===== src/rtl/instruction_sequencer.sv =====
// instruction_sequencer: multi-cycle T0..T3 controller for the 16-bit register/ALU datapath.
// Latches the instruction field on fetch and decodes datapath enables per state and opcode.
module instruction_sequencer #(
    parameter int NREGS = 8,
    parameter int WIDTH = 16,
    parameter int CNT_W = 16
) (
    input  logic             clock,
    input  logic             resetn,
    input  logic             run,
    input  logic [WIDTH-1:0] iin,
    output logic [8:0]       ir,
    output logic [NREGS-1:0] reg_wr,
    output logic [3:0]       mux_sel,
    output logic             ext_en,
    output logic             a_load,
    output logic             g_load,
    output logic [2:0]       alu_op,
    output logic             done,
    output logic             illegal,
    output logic [CNT_W-1:0] retired
);
    typedef enum logic [1:0] {IDLE, T1, T2, T3} state_t;

    state_t           r_state, w_next;
    logic [8:0]       r_ir;
    logic [CNT_W-1:0] r_retired;
    logic [2:0]       w_op, w_rx, w_ry;
    logic [NREGS-1:0] w_rx_oh;
    logic             w_unused;

    assign w_op     = r_ir[8:6];
    assign w_rx     = r_ir[5:3];
    assign w_ry     = r_ir[2:0];
    assign w_rx_oh  = NREGS'(1) << w_rx;
    assign ir       = r_ir;
    assign retired  = r_retired;
    // Immediate bits go straight to the extensor, not through this block.
    assign w_unused = ^iin[WIDTH-10:0];

    always_ff @(posedge clock or negedge resetn) begin
        if (!resetn) begin
            r_state   <= IDLE;
            r_ir      <= '0;
            r_retired <= '0;
        end else begin
            r_state <= w_next;
            if (r_state == IDLE && run) r_ir <= iin[WIDTH-1 -: 9];
            if (done && !illegal) r_retired <= r_retired + CNT_W'(1);
        end
    end

    always_comb begin
        w_next  = r_state;
        reg_wr  = '0;
        mux_sel = 4'd15;
        ext_en  = 1'b0;
        a_load  = 1'b0;
        g_load  = 1'b0;
        alu_op  = 3'd0;
        done    = 1'b0;
        illegal = 1'b0;
        case (r_state)
            IDLE: begin
                ext_en = run;
                w_next = run ? T1 : IDLE;
            end
            T1: begin
                case (w_op)
                    3'b000: begin
                        mux_sel = {1'b0, w_ry};
                        reg_wr  = w_rx_oh;
                        done    = 1'b1;
                        w_next  = IDLE;
                    end
                    3'b001: begin
                        mux_sel = 4'd8;
                        reg_wr  = w_rx_oh;
                        done    = 1'b1;
                        w_next  = IDLE;
                    end
                    3'b111: begin
                        done    = 1'b1;
                        illegal = 1'b1;
                        w_next  = IDLE;
                    end
                    default: begin
                        mux_sel = {1'b0, w_rx};
                        a_load  = 1'b1;
                        w_next  = T2;
                    end
                endcase
            end
            T2: begin
                mux_sel = {1'b0, w_ry};
                alu_op  = w_op;
                g_load  = 1'b1;
                w_next  = T3;
            end
            default: begin
                mux_sel = 4'd9;
                reg_wr  = w_rx_oh;
                done    = 1'b1;
                w_next  = IDLE;
            end
        endcase
    end
endmodule


===== config.mk =====
export PLATFORM = ihp-sg13g2
export DESIGN_NAME = instruction_sequencer
export DESIGN_NICKNAME = d
export VERILOG_FILES = /design/src/rtl/instruction_sequencer.sv
export SDC_FILE = /design/constraint.sdc
export NUM_CORES = 1
export LEC_CHECK = 0
export CORE_UTILIZATION = 40
export DETAILED_ROUTE_END_ITERATION = 8
export DONT_BUFFER_PORTS = 1
export MAX_ROUTING_LAYER = Metal4
export PLACE_DENSITY = 0.66
export SETUP_SLACK_MARGIN = 0.4
export SKIP_LAST_GASP = 1
export SLEW_MARGIN = 25
export SYNTH_ARGS = -nofsm -noshare
export SYNTH_HDL_FRONTEND = slang
export SYNTH_SLANG_ARGS = --single-unit

===== constraint.sdc =====
create_clock -name clock -period 3.2 [get_ports clock]
set_clock_uncertainty 0.2 [all_clocks]
set_input_delay 0.32 -clock clock [delete_from_list [all_inputs] [get_ports clock]]
set_output_delay 0.32 -clock clock [all_outputs]
set_load 0.1 [all_outputs]

==> summary.md <==
| Metric | Value |
|---|---|
| Max cap viols | `0` |
| DIE AREA | `around 13000 um2` |
| Vias per cell | `6.25` |
| Final Max Tran Viols | `0` |
| # fillers | `~360` |
| Total gr overflow | `0` |
| Synth Net Count | `between 150 and 200` |
| Leading area contributor after synthesis | `dfrbpq_1` |
| CTS Buf Count | `5` |
| PostCTS Resize Cnt | `0` |
| Final setup margin | `0.959 ns` |
| Metal4 wire length | `about 6 um` |
| Main area contributors after synthesis | `dfrbpq_1, xnor2_1, mux2_1` |
| Lkg Pwr | `around 210 nW` |
| Hold slack | `~0.016 ns` |
| Initial DRT Pass Iterations | `3` |
| Clock Tree Root | `buf_4` |
| Setup CP Type | `reg2out` |
| Max_slew headroom | `78.4%` |
| Maximum VDD drop | `4.36 mV` |
| Post-CTS setup buffers | `0` |
| Synthesized cell area | `around 2500 um2` |
| Tot Pwr | `1.71 mW` |
| Yosys warns | `1` |
| WL final | `4520 um` |
| Initial Utilization | `a little over two fifths` |
| Distinct cell type count after synthesis | `25` |
| DR WL/cell | `~29 um` |
| Row cnt | `20` |
| Tapcell count | `0` |
| Number of diodes | `0` |
| GR Util All Layers | `under 10%` |
| Proportion of layout cells with a drive suffix above 1 | `5.19%` |
| Die Y | `about 110 um` |
| Core area | `5880 um2` |
| Max-fanout violation count | `0` |
| Unrepaired setup endpoints after global routing | `no` |
| Pre-CTS setup slack | `1.18 ns` |
| HP Class | `in2async` |
| Status | `completed` |
| Die Width | `113 um` |
| Worst path arrival time | `about 1.7 ns` |
| Fin Setup TNS | `0 ns` |
| Syn Inst Count | `between 100 and 150` |
| Tcrit/Tclk final | `between 70% and 80%` |
| PD cells | `approximately 660 nW/um2` |
| Worst-margin pin slew | `between 0.5 and 0.6 ns` |
| Non-filler cells, final | `154` |
| Initial antenna violation count | `0` |
| Final min period | `2.24 ns` |
| Nets@finish | `roughly 170` |
| Metal2 wire length | `2390 um` |
| Post-synth top area share | `about 54%` |
| DPL Wire Length | `3610 um` |
| Clk Latency, worst-skew pair | `0.20 ns` |
| Slowest cell delay on critical path | `0.54 ns` |
| CTS tree | `built` |
| Metal3 Routed Length | `2120 um` |
| Io pins | `between 60 and 70` |
| Critical Path Source Type | `flip-flop` |
| Number of global-route vias before repair | `1080` |
| Largest net degree at the start of global routing | `28` |
| Buffers on Ports | `0` |
| Layout area overhead | `6.22%` |
| Maximum clock path buffer count | `2` |
| CTS clk-pin slew, worst paths | `roughly 0.05 ns` |
| DRC | `0` |
| Critical path required time | `approximately 2.7 ns` |
| Slowest stage cell on the critical path | `dfrbpq_1` |
| CTS Sinks | `27` |
| Vias post-DR | `around 960` |
| FF+latch count, synth | `27` |
| Sequential share of the synthesized area | `roughly 54%` |
| Element type at the critical path end | `output pin` |
| Final Setup Violations | `0` |
| DRT iter0 DRCs | `between 50 and 60` |
| Fmax | `446 MHz` |
| CP cell instances | `nor2_2, o21ai_1, or2_1, nor3_1, buf_1` |
| Cts hold-fix bufs | `0` |
| DP Cell Count | `around 150` |
| Detail Route Antenna Nets | `0` |
| Syn_area_per_cell | `approximately 18 um2` |
| Total number of H-tree levels | `2` |
| Final Hold Vio Count | `0` |
| Placer congestion estimate | `0.728` |
| CP Max Fanout | `8` |
| First-pass GRT wire length | `between 7000 and 8000 um` |
synthesized netlist by cell type (all sizes together):
| cell type | n |
|---|---|
| nand4 | 4 |
| dfrbpq | 27 |
| buf | 3 |
| and3 | 2 |
| a221oi | 1 |
| or2 | 2 |
| nand3 | 9 |
| nor2 | 9 |
| and2 | 6 |
| nand2b | 4 |
| xor2 | 5 |
| inv | 7 |
| nor2b | 2 |
| nor4 | 1 |
| a21o | 2 |
| nand2 | 10 |
| and4 | 1 |
| xnor2 | 11 |
| o21ai | 4 |
| mux2 | 7 |
| a21oi | 8 |
| nor3 | 8 |
kinds of logic after synthesis:
family / count (synthesis) / share of synthesized area [%]
xor gates and xnor gates: 16 / 9.47
and+or+nand+nor: 58 / 21.2
buffers and inverters: 10 / 3.85
muxes: 7 / 5.18
AOI/OAI and AO/OA: 15 / 6.29
DFF: 27 / 54.0
power by group:
group | switching [mW] | internal, mW
clock | 0.0692 | 0.0587
combinational | 0.454 | 0.133
sequential | 0.395 | 0.597
total | 0.918 | 0.789
state kept, by name (all words and copies together), names as in the netlist:
signal	count
retired	16
ir	9
r_state	2
routing by layer:
layer	up-vias	GRT usage, %	share of wire (%)
Metal1	518	-	-
Metal2	443	13.2	53
Metal4	0	0	0.13
Metal3	2	8.60	47
Metal5	-	-	0
worst max-delay path, delay by kind of cell (launching register included):
family	cells	cell delay, ns
AOI/OAI and AO/OA	1	0.27
buffers and inverters	1	0.32
DFF	1	0.54
and+or+nand+nor	3	0.39
layout make-up:
class,instances,area [um2],share of cell area (%)
clock buffers,5,72.6,2.79
inverters,7,38.1,1.46
multi-input cells,96,1030,39.7
clock inverters,1,5.44,0.209
repair buffers,18,131,5.02
flip-flops and latches,27,1320,50.8
final timing paths:
check,start,end,slack (ns),cells past startpoint
max reg2reg,r_state[0]$_DFF_PN0_,ir[0]$_DFFE_PN0P_,1.36,4
min in group clock,iin[13],ir[6]$_DFFE_PN0P_,0.02,2
min reg2reg,r_state[0]$_DFF_PN0_,retired[2]$_DFFE_PN0P_,0.18,3
min,resetn,ir[0]$_DFFE_PN0P_,0.02,0
max in group asynchronous,resetn,retired[14]$_DFFE_PN0P_,2.75,0
max,ir[7]$_DFFE_PN0P_,reg_wr[2],0.96,5
metrics by stage:
| stage | instance area, um2 | utilization [%] |
|---|---|---|
| finish | 2600 | 44.3 |
| floorplan | 2450 | - |
| detailed placement | 2530 | 43.0 |
| global route | 2600 | 44.3 |
| global placement | 2530 | 43.0 |
| CTS | 2600 | 44.3 |
layout by cell type (no fill, tap or decap), drive strengths merged, types with 5 or more instances in the layout:
| master | netlist | routed |
|---|---|---|
| a21oi | 8 | 8 |
| and2 | 6 | 6 |
| buf | 3 | 23 |
| dfrbpq | 27 | 27 |
| inv | 7 | 8 |
| mux2 | 7 | 7 |
| nand2 | 10 | 10 |
| nand3 | 9 | 9 |
| nor2 | 9 | 9 |
| nor3 | 8 | 8 |
| xnor2 | 11 | 11 |
| xor2 | 5 | 5 |
(Power assumes the default switching activity.)
